File: src/rtl/muldiv_if.sv
// Bundles the EX-stage request and result signals of the HI/LO multiply/divide unit.
// The pipeline drives the master modport and the unit implements the slave modport.
interface muldiv_if;
  logic        issue;
  logic        is_mult;
  logic        is_multu;
  logic        is_div;
  logic        is_divu;
  logic [31:0] rs_data;
  logic [31:0] rt_data;
  logic        hi_wen;
  logic        lo_wen;
  logic        rd_hilo;
  logic        flush;
  logic [31:0] hi;
  logic [31:0] lo;
  logic        busy;
  logic        stall;

  modport master (
    output issue, is_mult, is_multu, is_div, is_divu,
    output rs_data, rt_data, hi_wen, lo_wen, rd_hilo, flush,
    input  hi, lo, busy, stall
  );

  modport slave (
    input  issue, is_mult, is_multu, is_div, is_divu,
    input  rs_data, rt_data, hi_wen, lo_wen, rd_hilo, flush,
    output hi, lo, busy, stall
  );
endinterface

File: src/rtl/muldiv_unit.sv
// Iterative HI/LO multiply/divide unit: 32-step shift-add multiply, 32-step restoring divide, one-cycle sign fix.
// Optional build macro MULDIV_FAST_MULT_EN replaces the iterative multiply with a single-cycle multiplier.
module muldiv_unit (
  input  logic     clk,
  input  logic     resetn,
  muldiv_if.slave  bus
);

  typedef enum logic [1:0] {IDLE, MUL, DIV, FIX} state_t;

  state_t      state;
  state_t      state_next;
  logic [63:0] acc;
  logic [63:0] acc_next;
  logic [31:0] operand_b;
  logic [4:0]  count;
  logic        op_div;
  logic        res_neg;
  logic        rem_neg;
  logic [31:0] hi_q;
  logic [31:0] lo_q;

  logic        sel_mult;
  logic        sel_multu;
  logic        sel_div;
  logic        sel_divu;
  logic        sel_signed;
  logic        rs_neg;
  logic        rt_neg;
  logic [31:0] rs_mag;
  logic [31:0] rt_mag;
  logic        div_zero;
  logic        start_ok;
  logic        start_div;
  logic        start_mul;

  logic [32:0] mul_sum;
  logic [32:0] div_top;
  logic [32:0] div_diff;
  logic [63:0] prod_fixed;
  logic [31:0] quot_fixed;
  logic [31:0] rem_fixed;
  logic [31:0] fix_hi;
  logic [31:0] fix_lo;

  // Op decode with mult > multu > div > divu priority; signed ops work on magnitudes.
  always_comb begin
    sel_mult   = bus.is_mult;
    sel_multu  = ~bus.is_mult & bus.is_multu;
    sel_div    = ~bus.is_mult & ~bus.is_multu & bus.is_div;
    sel_divu   = ~bus.is_mult & ~bus.is_multu & ~bus.is_div & bus.is_divu;
    sel_signed = sel_mult | sel_div;
    rs_neg     = sel_signed & bus.rs_data[31];
    rt_neg     = sel_signed & bus.rt_data[31];
    rs_mag     = rs_neg ? (32'd0 - bus.rs_data) : bus.rs_data;
    rt_mag     = rt_neg ? (32'd0 - bus.rt_data) : bus.rt_data;
    div_zero   = (sel_div | sel_divu) & (bus.rt_data == 32'd0);
    start_ok   = bus.issue & ~bus.flush & (state == IDLE);
    start_div  = start_ok & (sel_div | sel_divu) & ~div_zero;
  end

`ifdef MULDIV_FAST_MULT_EN
  logic [63:0] fast_product;

  assign start_mul    = 1'b0;
  assign fast_product = {{32{sel_mult & bus.rs_data[31]}}, bus.rs_data}
                      * {{32{sel_mult & bus.rt_data[31]}}, bus.rt_data};
`else
  assign start_mul = start_ok & (sel_mult | sel_multu);
`endif

  always_comb begin
    state_next = state;
    case (state)
      IDLE: begin
        if (start_div)      state_next = DIV;
        else if (start_mul) state_next = MUL;
      end
      MUL, DIV: begin
        if (count == 5'd31) state_next = FIX;
      end
      FIX:     state_next = IDLE;
      default: state_next = IDLE;
    endcase
    if (bus.flush) state_next = IDLE;
  end

  // One step per cycle: multiply shifts the accumulator right, divide shifts it left.
  always_comb begin
    mul_sum  = {1'b0, acc[63:32]} + {1'b0, operand_b};
    div_top  = {acc[63:32], acc[31]};
    div_diff = div_top - {1'b0, operand_b};
    acc_next = acc;
    case (state)
      MUL: begin
        if (acc[0]) acc_next = {mul_sum, acc[31:1]};
        else        acc_next = {1'b0, acc[63:32], acc[31:1]};
      end
      DIV: begin
        if (!div_diff[32]) acc_next = {div_diff[31:0], acc[30:0], 1'b1};
        else               acc_next = {div_top[31:0], acc[30:0], 1'b0};
      end
      default: acc_next = acc;
    endcase
  end

  always_comb begin
    prod_fixed = res_neg ? (64'd0 - acc) : acc;
    quot_fixed = res_neg ? (32'd0 - acc[31:0]) : acc[31:0];
    rem_fixed  = rem_neg ? (32'd0 - acc[63:32]) : acc[63:32];
    fix_hi     = op_div ? rem_fixed : prod_fixed[63:32];
    fix_lo     = op_div ? quot_fixed : prod_fixed[31:0];
  end

  always_ff @(posedge clk or negedge resetn) begin
    if (!resetn) begin
      state     <= IDLE;
      acc       <= 64'd0;
      operand_b <= 32'd0;
      count     <= 5'd0;
      op_div    <= 1'b0;
      res_neg   <= 1'b0;
      rem_neg   <= 1'b0;
      hi_q      <= 32'd0;
      lo_q      <= 32'd0;
    end else begin
      state <= state_next;
      case (state)
        IDLE: begin
          count <= 5'd0;
          if (bus.hi_wen) hi_q <= bus.rs_data;
          if (bus.lo_wen) lo_q <= bus.rs_data;
          if (start_div || start_mul) begin
            acc       <= {32'd0, start_div ? rs_mag : rt_mag};
            operand_b <= start_div ? rt_mag : rs_mag;
            op_div    <= start_div;
            res_neg   <= rs_neg ^ rt_neg;
            rem_neg   <= rs_neg;
          end
`ifdef MULDIV_FAST_MULT_EN
          if (start_ok && (sel_mult || sel_multu)) begin
            hi_q <= fast_product[63:32];
            lo_q <= fast_product[31:0];
          end
`endif
        end
        MUL, DIV: begin
          acc   <= acc_next;
          count <= count + 5'd1;
        end
        FIX: begin
          // A flush in the fix cycle cancels the write-back.
          if (!bus.flush) begin
            hi_q <= fix_hi;
            lo_q <= fix_lo;
          end
        end
        default: count <= 5'd0;
      endcase
    end
  end

  assign bus.hi    = hi_q;
  assign bus.lo    = lo_q;
  assign bus.busy  = (state != IDLE);
  assign bus.stall = bus.busy & (bus.rd_hilo | bus.issue | bus.hi_wen | bus.lo_wen);

endmodule

File: src/flat_wrapper.sv
// flat-port wrapper written by rule: the top's interface ports become plain ports
module muldiv_unit_flat 
  (clk, resetn, bus_issue, bus_is_mult, bus_is_multu, bus_is_div, bus_is_divu, bus_rs_data, bus_rt_data, bus_hi_wen, bus_lo_wen, bus_rd_hilo, bus_flush, bus_hi, bus_lo, bus_busy, bus_stall);
  muldiv_if bus_i ();
  input  logic clk;
  input  logic resetn;
  input wire logic [$bits(bus_i.issue)-1:0] bus_issue;
  input wire logic [$bits(bus_i.is_mult)-1:0] bus_is_mult;
  input wire logic [$bits(bus_i.is_multu)-1:0] bus_is_multu;
  input wire logic [$bits(bus_i.is_div)-1:0] bus_is_div;
  input wire logic [$bits(bus_i.is_divu)-1:0] bus_is_divu;
  input wire logic [$bits(bus_i.rs_data)-1:0] bus_rs_data;
  input wire logic [$bits(bus_i.rt_data)-1:0] bus_rt_data;
  input wire logic [$bits(bus_i.hi_wen)-1:0] bus_hi_wen;
  input wire logic [$bits(bus_i.lo_wen)-1:0] bus_lo_wen;
  input wire logic [$bits(bus_i.rd_hilo)-1:0] bus_rd_hilo;
  input wire logic [$bits(bus_i.flush)-1:0] bus_flush;
  output wire logic [$bits(bus_i.hi)-1:0] bus_hi;
  output wire logic [$bits(bus_i.lo)-1:0] bus_lo;
  output wire logic [$bits(bus_i.busy)-1:0] bus_busy;
  output wire logic [$bits(bus_i.stall)-1:0] bus_stall;
  assign bus_i.issue = bus_issue;
  assign bus_i.is_mult = bus_is_mult;
  assign bus_i.is_multu = bus_is_multu;
  assign bus_i.is_div = bus_is_div;
  assign bus_i.is_divu = bus_is_divu;
  assign bus_i.rs_data = bus_rs_data;
  assign bus_i.rt_data = bus_rt_data;
  assign bus_i.hi_wen = bus_hi_wen;
  assign bus_i.lo_wen = bus_lo_wen;
  assign bus_i.rd_hilo = bus_rd_hilo;
  assign bus_i.flush = bus_flush;
  assign bus_hi = bus_i.hi;
  assign bus_lo = bus_i.lo;
  assign bus_busy = bus_i.busy;
  assign bus_stall = bus_i.stall;
  muldiv_unit u_core (.clk(clk), .resetn(resetn), .bus(bus_i));
endmodule
File: config.mk
export PLATFORM = ihp-sg13g2
export DESIGN_NAME = muldiv_unit_flat
export DESIGN_NICKNAME = d
export VERILOG_FILES = /design/src/rtl/muldiv_if.sv /design/src/rtl/muldiv_unit.sv /design/src/flat_wrapper.sv
export SDC_FILE = /design/constraint.sdc
export NUM_CORES = 1
export LEC_CHECK = 0
export BUFFER_PORTS_ARGS = -buffer_cell sg13g2_buf_2
export CORE_MARGIN = 25
export CORE_UTILIZATION = 32
export CTS_CLUSTER_SIZE = 4
export DETAILED_ROUTE_END_ITERATION = 8
export PLACE_DENSITY = 0.54
export SYNTH_ARGS = -nofsm -noshare
export SYNTH_HDL_FRONTEND = slang
export SYNTH_SLANG_ARGS = --single-unit
File: constraint.sdc
create_clock -name clk -period 7 [get_ports clk]
set_clock_uncertainty 0.15 [all_clocks]
set_input_delay 0.7 -clock clk [delete_from_list [all_inputs] [get_ports clk]]
set_output_delay 0.7 -clock clk [all_outputs]
set_load 0.03 [all_outputs]
Word level (Yosys, flattened, before mapping)
Cells that the tools add are included.

storage, ports and cells
  bits of input ports = 75
  register bits after elaboration = 170
  word-level logic and storage cells = 92
  output and inout bits = 66

operators by class
  muxes and demuxes = 26
  equal/unequal tests = 11
  bitwise logic cells = 26
  reduce and logical (&&, ||, !) cells = 12
  $add $sub $neg = 8

operator list
  kind                     number
  $mux W32                 12
  $mux W64                 4
  $pmux W64 S2             2
  $pmux W32 S2             2
  $sub A1 B32 Y32 const A  4
  $sub A1 B64 Y64 const A  1
  $add A32 B32 Y33         1
  $sub A33 B32 Y33         1
  $logic_not A32 Y1        1
  $and A1 B1 Y1            14
  $pmux W5 S2              1
  $reduce_and A3 Y1        3
  $mux W2                  4
  $ne A2 B2 Y1 const B     4
  $or A1 B1 Y1             6
  $pmux W2 S3              1
  $reduce_bool A2 Y1       3
  $add A5 B1 Y5 const B    1
  $eq A5 B5 Y1 const B     1
  $not A1 Y1               5
  $eq A2 B2 Y1 const B     2
  $ne A4 B2 Y1 const B     1
  $reduce_and A2 Y1        2
  $ne A3 B1 Y1 const B     1
  other kinds (6)          6

Longest topological paths before layout
Gate-level depths: netlist of run 1.

  depth after elaboration = 11
  depth in mapped cells = 19
  depth with buffers taken out = 13

Worst setup path before layout of run 1
Ideal clock, no wire load.

  path type = input-to-reg
  start point = input bus_rt_data[1]
  end point = register u_core.acc[54]
  library setup time = 128 ps
  path slack = 4034 ps
  path buffers = 6
  cell stages on the path = 19
  arrival = 2688 ps
  required time = 6722 ps
  cells stage by stage = buf_4 -> nor4_2 -> and3_2 -> buf_8 -> nand3b_1 -> or3_1 -> buf_4 -> nor3_2 -> nand2_2 -> nor4_2 -> a21o_1 -> buf_8 -> nand2_2 -> buf_8 -> o21ai_1 -> buf_8 -> a22oi_1 -> and4_1 -> o21ai_1

between the ends
  longest elaborated chain between the ends = 7

RTL lines
  item                         line                source
  start: declaration           flat_wrapper.sv:13  input wire logic [$bits(bus_i.rt_data)-1:0] bus_rt_data;
  $logic_not A32 Y1            muldiv_unit.sv:57   div_zero = (sel_div | sel_divu) & (bus.rt_data == 32'd0);
  $and A1 B1 Y1                muldiv_unit.sv:57
  $not A1 Y1                   muldiv_unit.sv:59   start_div = start_ok & (sel_div | sel_divu) & ~div_zero;
  $and A1 B1 Y1                muldiv_unit.sv:59
  $logic_or A1 B1 Y1           muldiv_unit.sv:133  if (start_div || start_mul) begin
  $ne A2 B2 Y1 (no line)       n/a
  $reduce_and A3 Y1 (no line)  n/a
  end signal: assignment       muldiv_unit.sv:134  acc <= {32'd0, start_div ? rs_mag : rt_mag};
  end signal: assignment       muldiv_unit.sv:148  acc <= acc_next;
  end: declaration             muldiv_unit.sv:13   logic [63:0] acc;

Every way passes these cells.
A chain may end at the register's enable or synchronous reset.

Worst setup path in the final report of run 1
  start point = input bus_rt_data[0]
  end point = register u_core.acc[42]

Same word-level chain as after synthesis.

==> summary.md, run 1 <==
| Metric | Value |
|---|---|
| First-pass GRT wire length | `122000 um` |
| Post-layout instance area | `30300 um2` |
| CTS Buffer Depth | `3` |
| Combinational cell fraction of total power | `40.1%` |
| Synthesized instance count | `2151` |
| WHS Path Cells | `2` |
| Startpoint Class | `primary input` |
| Worst Hold End | `u_core.bus.hi[29]` |
| IO Port Bufs | `140` |
| Warnings, synthesis | `1` |
| Largest net degree at the start of global routing | `17` |
| Average wire per standard cell | `37.1 um` |
| Worst R2R Path Depth | `17` |
| RSZ-0062 raised after global routing | `no` |
| Setup TNS | `0 ns` |
| Hold wc startpoint | `u_core.bus.hi[29]` |
| Largest stage delay, worst path | `0.49 ns` |
| Area of the mapped netlist | `27800 um2` |
| Critical Path, Cell by Cell | `buf_2 > nor4_2 > and3_2 > nand3b_1 > or3_1 > nor3_2 > nand2_2 > nor4_2 > a21o_1 > nand2_2 > o21ai_1 > buf_1 > buf_1 > a22oi_1 > o21ai_1` |
| Sw Share | `36.5%` |
| Post-CTS Hold Fix Bufs | `0` |
| Outcome | `complete, but fails checks` |
| Fin nets | `2349` |
| Dpl cells | `2223` |
| Final total power | `5.65 mW` |
| Peak supply drop | `13.7 mV` |
| Clock Latency Late Sink | `0.30 ns` |
| Chip height | `345 um` |
| Count of cell types in the netlist | `39` |
| Initial antenna violation count | `0` |
| Reg2Reg Setup Slack | `3.34 ns` |
| Fin crit share | `55.2%` |
| Metal2 WL | `42900 um` |
| Highest-delay cell along the critical path | `o21ai_1` |
| Max_slew headroom | `74.4%` |
| CTS HTree Levels | `5` |
| Hold Worst Slack | `0.130 ns` |
| Post-CTS Setup Bufs | `0` |
| Vias in the first global route | `15.4k` |
| WP depth | `15` |
| Seq/Total Area, Yosys | `30.0%` |
| Share of layout cells above drive strength 1 | `9.47%` |
| Kind of critical path | `primary input to flop` |
| Top Family by Delay on Critical Path | `simple AND/OR/NAND/NOR gates` |
| Failing checks | `fanout limit` |
| Final hold violation count | `0` |
| Worst EP required | `7.01 ns` |
| DIE WIDTH | `345 um` |
| Initial Utilization | `32.5%` |
| Number of CTS-inserted buffers | `49` |
| Worst r2r src | `u_core.operand_b[1]` |
| FF+latch count, synth | `170` |
| # setup viols final | `0` |
| Routed wl Metal4 | `4960 um` |
| Via density per instance | `7.01` |
| Core area | `85500 um2` |
| Ant diodes | `0` |
| Place WS | `2.90 ns` |
| Highest routed layer | `Metal5` |
| Minimum clock period | `3.87 ns` |
| FMAX | `0.259 GHz` |
| DRC Markers | `0` |
| Max-fanout violation count | `1` |
| RD Place Congestion | `0.528` |
| Total of max-cap violations | `0` |
| Crit path max fanout | `8` |
| Tap Cells | `0` |
| Fin cells | `2282` |
| Metal3 wire length | `36800 um` |
| Slew Limit Fails | `0` |
| Syn nets | `2226` |
| Drt total wl | `84800 um` |
| Final Core Density | `35.4%` |
| HP Class | `flop to flop` |
| Die Area | `119000 um2` |
| CTS Root Cell | `buf_16` |
| Gr ovfl total | `0` |
| Tot GR Track Use | `9.19%` |
| Final worst slack | `3.13 ns` |
| Cell Pwr Density | `186 nW/um2` |
| Clock sink total | `170` |
| Area grow syn2layout | `9.03%` |
| Internal power | `3.58 mW` |
| Antenna Nets Post-Route | `0` |
| # rows | `77` |
| Reg2reg end | `u_core.acc[48]` |
| Via count | `16.0k` |
| Worst-Margin Slew | `0.642 ns` |
| Crit path DAT | `3.88 ns` |
| Pre-Repair DR Iteration Count | `5` |
| Mean Syn Cell Area | `12.9 um2` |
| Sequential Power Share | `34.6%` |
| Num ports | `141` |
| DPL Wire Length | `70000 um` |
| Sw power | `2.06 mW` |
| Worst setup EP type | `flop` |
| Pleak | `3600 nW` |
| Clock network power share | `25.3%` |
| Number of DRC markers in iteration 0 | `1308` |
| CTS tree | `done` |
| Crit path buf inv count | `3` |
| Worst-path clk slew | `0.02 ns` |
| Post-cts sizing count | `0` |
| Post-place instance area | `28000 um2` |
-- metal layers --
metal	vias to the layer above	GRT usage (%)
Metal1	7632	-
Metal2	7705	22.9
Metal3	658	14.3
Metal4	7	0.395
Metal5	-	0
-- placed cells by master (no fill, tap or decap) --
cell type / Yosys / layout
and2_1: 30 / 30
nand4_1: 18 / 18
a21oi_2: 1 / 1
and3_1: 8 / 8
dfrbpq_1: 170 / 170
nand2b_1: 29 / 29
nand3_1: 35 / 35
o21ai_1: 317 / 317
a22oi_1: 52 / 52
mux4_1: 4 / 4
mux2_1: 24 / 24
inv_1: 103 / 113
nand2_2: 4 / 4
buf_1: 181 / 210
or4_1: 9 / 9
nor3_1: 57 / 57
nor4_2: 6 / 6
nor3_2: 3 / 3
nand3b_1: 14 / 14
nor2_2: 5 / 5
buf_16: 0 / 49
nor2_1: 172 / 172
a21oi_1: 167 / 167
inv_2: 2 / 2
xnor2_1: 184 / 184
nor2b_1: 30 / 30
a21o_1: 28 / 28
or2_1: 26 / 26
nand2_1: 228 / 228
nor4_1: 13 / 13
buf_2: 54 / 140
and4_1: 4 / 4
or3_1: 10 / 10
nand2b_2: 1 / 1
a221oi_1: 61 / 61
xor2_1: 53 / 53
nor2b_2: 4 / 4
and3_2: 1 / 1
-- power groups by stage --
stage                     clock network, mW  registers, mW  logic (mW)
final                                  1.43           1.95        2.27
after global routing                   1.47           1.98        2.48
after CTS                              1.43           1.95        2.25
after detailed placement                  0           1.96        2.23
after global placement                    0           1.96        2.22
after floorplan                           0           1.82        1.82
-- cells by family (layout without fill, tap and decap cells) --
family          count (synthesis)  in the layout  synth area share, %
compound gates                626            626                 22.4
xor+xnor                      237            237                 12.4
buf+inv                       383            514                 11.3
flops                         170            170                 30.0
mux                            28             28                 2.12
simple gates                  707            707                 21.9
-- cells in the mapped netlist --
cell,instances,area [um2]
o21ai_1,317,2880
nand2_1,228,1650
xnor2_1,184,2670
buf_1,181,1310
nor2_1,172,1250
dfrbpq_1,170,8330
a21oi_1,167,1520
inv_1,103,561
a221oi_1,61,885
nor3_1,57,517
buf_2,54,490
xor2_1,53,769
a22oi_1,52,564
nand3_1,35,318
and2_1,30,272
nor2b_1,30,272
nand2b_1,29,263
a21o_1,28,356
buf_4,28,406
or2_1,26,236
mux2_1,24,435
nand4_1,18,196
buf_8,15,354
nand3b_1,14,178
nor4_1,13,142
or3_1,10,127
or4_1,9,131
and3_1,8,102
nor4_2,6,131
nor2_2,5,54.4
and4_1,4,58.1
mux4_1,4,152
nand2_2,4,43.5
nor2b_2,4,50.8
nor3_2,3,49.0
inv_2,2,14.5
a21oi_2,1,14.5
and3_2,1,12.7
nand2b_2,1,14.5
-- sequential cells by signal, summed over array words and instances, names as in the netlist --
signal	cells
u_core.bus.hi	32
u_core.acc	64
u_core.count	5
u_core.res_neg	1
u_core.rem_neg	1
u_core.operand_b	32
u_core.bus.lo	32
u_core.op_div	1
u_core.state	2
-- final cells by class --
class | count | area, um2
repair buffers | 350 | 2790
inverters | 105 | 575
flip-flops and latches | 170 | 8330
clock inverters | 10 | 54.4
fillers | 5634 | 55200
clock buffers | 49 | 2220
multi-input cells | 1598 | 16300
-- how the worst max path moves through the flow --
stage / start / end / slack [ns]
after detailed placement: bus_rt_data[0] / u_core.acc[42] / 2.90
final: bus_rt_data[0] / u_core.acc[42] / 3.13
after global routing: bus_rt_data[0] / u_core.acc[42] / 2.98
after global placement: bus_rt_data[0] / u_core.acc[40] / 3.00
after CTS: bus_rt_data[0] / u_core.acc[42] / 3.21
after floorplan: bus_rt_data[1] / u_core.acc[54] / 4.03
-- worst register-to-register path, stage by stage (launching register included) --
cell,delay [ns]
dfrbpq_1,0.18
buf_1,0.18
nor2b_2,0.18
a221oi_1,0.14
and3_1,0.16
o21ai_1,0.25
nand4_1,0.46
a221oi_1,0.31
nor4_2,0.15
o21ai_1,0.09
and4_1,0.20
or3_1,0.13
buf_1,0.20
buf_1,0.18
buf_1,0.22
a21oi_1,0.13
xnor2_1,0.13
o21ai_1,0.08
No activity file was read; power rests on OpenSTA's default activity.
==> inputs of run 2 (changes only) <==
--- a/config.mk
+++ b/config.mk
@@ -10,7 +10,7 @@
 export CORE_UTILIZATION = 32
 export CTS_CLUSTER_SIZE = 4
 export DETAILED_ROUTE_END_ITERATION = 8
-export PLACE_DENSITY = 0.54
+export PLACE_DENSITY = 0.55
 export SYNTH_ARGS = -nofsm -noshare
 export SYNTH_HDL_FRONTEND = slang
 export SYNTH_SLANG_ARGS = --single-unit
==> constraint.sdc (replaced) <==
create_clock -name clk -period 3.5 [get_ports clk]
set_clock_uncertainty 0.15 [all_clocks]
set_input_delay 0.35 -clock clk [delete_from_list [all_inputs] [get_ports clk]]
set_output_delay 0.35 -clock clk [all_outputs]
set_load 0.03 [all_outputs]
==> run 2 against run 1 <==
The flow still finishes with violations (fanout limit). Die area unchanged. Non-clock buffer count increased by 19. Setup slack got worse by 2.7 ns. Routed wire length increased by 2.1%. Critical endpoint is now u_core.acc[62]. Highest routed layer unchanged.
==> summary.md, run 2 (synthesis gave the netlist of run 1 again) <==
| Metric | Value |
|---|---|
| Final worst slack | `0.399 ns (-2.74 ns)` |
| Chip height | `345 um (unchanged)` |
| Clock Latency Late Sink | `0.31 ns (about the same)` |
| Minimum clock period | `3.10 ns` |
| Clock sink total | `170 (unchanged)` |
| Crit path max fanout | `8 (unchanged)` |
| Worst-path clk slew | `0.02 ns (about the same)` |
| Top Family by Delay on Critical Path | `compound AO/OA/AOI/OAI gates` |
| CP Launch Point | `u_core.acc[37]` |
| Number of CTS-inserted buffers | `49 (unchanged)` |
| Core area | `85500 um2 (unchanged)` |
| Reg2reg end | `u_core.acc[62]` |
| Largest stage delay, worst path | `0.44 ns (-0.05 ns)` |
| Max FFs per register | `64 (unchanged)` |
| Tap Cells | `0 (unchanged)` |
| RD Place Congestion | `0.554 (+4.9%)` |
| Post-layout instance area | `30500 um2 (+0.57%)` |
| Most frequent cells in the layout | `o21ai_1, nand2_1, buf_1, xnor2_1, nor2_1` |
| Most common cell after layout, fill and taps aside | `o21ai_1` |
| IO Port Bufs | `140 (unchanged)` |
| Gr ovfl total | `0 (unchanged)` |
| Worst setup EP type | `flop` |
| Max-fanout violation count | `1 (unchanged)` |
| Worst r2r src | `u_core.acc[37]` |
| Kind of critical path | `flop to flop` |
| Most flop-heavy register | `u_core.acc` |
| Top cell by count, worst path | `o21ai_1` |
| Highest-delay cell along the critical path | `a221oi_1` |
| Post-CTS Hold Fix Bufs | `0 (unchanged)` |
| Startpoint Class | `flop` |
| RSZ-0062 raised after global routing | `no` |
| Share of layout cells above drive strength 1 | `9.73% (+0.27 points)` |
| CTS tree | `done` |
| Cell Pwr Density | `375 nW/um2 (+100%)` |
| # setup viols final | `0 (unchanged)` |
| Peak supply drop | `11.2 mV (-18%)` |
| Critical Path, Cell by Cell | `buf_1 > inv_1 > a221oi_1 > o21ai_1 > a221oi_1 > nor3_2 > o21ai_1 > o21ai_1 > nand4_1 > nand4_1 > xnor2_1 > mux2_1 > a221oi_1 > o21ai_1` |
| Via count | `16.0k (-0.31%)` |
| Vias in the first global route | `15.6k (+1.2%)` |
| Drt total wl | `86600 um (+2.1%)` |
| Initial Utilization | `32.5% (unchanged)` |
| Antenna Nets Post-Route | `0 (unchanged)` |
| Post-place instance area | `28200 um2 (+0.62%)` |
| Internal power | `7.20 mW (+100%)` |
| Final total power | `11.4 mW (+100%)` |
| Fin nets | `2368 (+0.81%)` |
| DPL Wire Length | `71800 um (+2.5%)` |
| CTS Root Cell | `buf_16` |
| Average wire per standard cell | `37.6 um (+1.3%)` |
| Area grow syn2layout | `9.65%` |
| Initial antenna violation count | `0 (unchanged)` |
| WP depth | `14 (-1)` |
| Hold Worst Slack | `0.0987 ns (-0.0314 ns)` |
| Reg2Reg Setup Slack | `0.40 ns (-2.94 ns)` |
| Max_slew headroom | `79.7% (+5.3 points)` |
| Largest net degree at the start of global routing | `17 (unchanged)` |
| Dpl cells | `2242 (+0.85%)` |
| DRC Markers | `0 (unchanged)` |
| Outcome | `complete, but fails checks` |
| Setup TNS | `0 ns (unchanged)` |
| # fillers | `5662 (+0.50%)` |
| # rows | `77 (unchanged)` |
| Pre-Repair DR Iteration Count | `4 (-1)` |
| First-pass GRT wire length | `124000 um (+2.3%)` |
| Final hold violation count | `0 (unchanged)` |
| FMAX | `0.322 GHz` |
| Slew Limit Fails | `0 (unchanged)` |
| Pleak | `3580 nW (-0.60%)` |
| Sequential Power Share | `34.3% (-0.3 points)` |
| Tot GR Track Use | `9.44% (+0.25 points)` |
| Crit path DAT | `3.12 ns (-0.76 ns)` |
| HP Class | `primary input to flop` |
| Crit path buf inv count | `2 (-1)` |
| Die Area | `119000 um2 (unchanged)` |
| Critical Path End | `u_core.acc[62]` |
| Combinational cell fraction of total power | `40.5% (+0.4 points)` |
| Num ports | `141 (unchanged)` |
| Place WS | `0.357 ns (-2.54 ns)` |
| Total of max-cap violations | `0 (unchanged)` |
| Via density per instance | `6.93 (-1.1%)` |
| Worst EP required | `3.52 ns (-3.49 ns)` |
| CTS Buffer Depth | `3 (unchanged)` |
| Failing checks | `fanout limit` |
| Post-CTS Setup Bufs | `0 (unchanged)` |
| Ant diodes | `0 (unchanged)` |
| Sw power | `4.21 mW (+100%)` |
| Sw Share | `36.9% (+0.39 points)` |
| Number of DRC markers in iteration 0 | `1373 (+5.0%)` |
| Fin cells | `2301 (+0.83%)` |
| Worst-Margin Slew | `0.509 ns (-0.133 ns)` |
| Final Core Density | `35.6% (+0.20 points)` |
| Fin crit share | `88.6%` |
| CTS HTree Levels | `5 (unchanged)` |
| Post-cts sizing count | `0 (unchanged)` |
| Worst R2R Path Depth | `14 (-3)` |
| Clock network power share | `25.2% (about the same)` |
| DIE WIDTH | `345 um (unchanged)` |
-- run 2: worst min-delay path by stage --
stage                 startpoint  cells after the start           endpoint  slack (ns)
3_3_place_gp   u_core.bus.hi[26]                      2  u_core.bus.hi[26]        0.12
3_5_place_dp   u_core.bus.hi[28]                      2  u_core.bus.hi[28]        0.13
4_1_cts                bus_flush                      2    u_core.state[0]        0.02
5_1_grt                bus_flush                      2    u_core.state[0]        0.04
2_1_floorplan    u_core.count[1]                      2    u_core.count[1]        0.11
6_report               bus_flush                      2    u_core.state[0]         0.1
-- run 2: metal layers --
layer / part of all wire, % / GRT usage, % / vias up / wire [um]
Metal1: - / - / 7688 / -
Metal2: 50 / 23.1 / 7612 / 43400
Metal3: 44 / 14.9 / 639 / 37800
Metal4: 5.9 / 0.524 / 13 / 5140
Metal5: 0.23 / 0.0521 / - / 202
-- run 2: worst reg2reg max path, stage by stage (launching register included) --
cell	delay (ns)
dfrbpq_1	0.19
buf_1	0.20
inv_1	0.15
a221oi_1	0.21
o21ai_1	0.15
a221oi_1	0.44
nor3_2	0.15
o21ai_1	0.32
o21ai_1	0.17
nand4_1	0.08
nand4_1	0.22
xnor2_1	0.14
mux2_1	0.19
a221oi_1	0.15
o21ai_1	0.07
-- run 2: cell type report --
class,count,area (um2),area share [%]
inverters,105,575,1.89
clock inverters,10,54.4,0.179
repair buffers,369,2970,9.74
multi-input cells,1598,16300,53.6
clock buffers,49,2220,7.30
flip-flops and latches,170,8330,27.3
-- run 2: power by group through the flow --
stage,registers [mW],clock network (mW),logic (mW)
4_1_cts,3.90,2.88,4.56
5_1_grt,3.98,2.96,5.08
3_5_place_dp,3.92,0,4.53
2_1_floorplan,3.65,0,3.64
3_3_place_gp,3.91,0,4.50
6_report,3.91,2.87,4.63
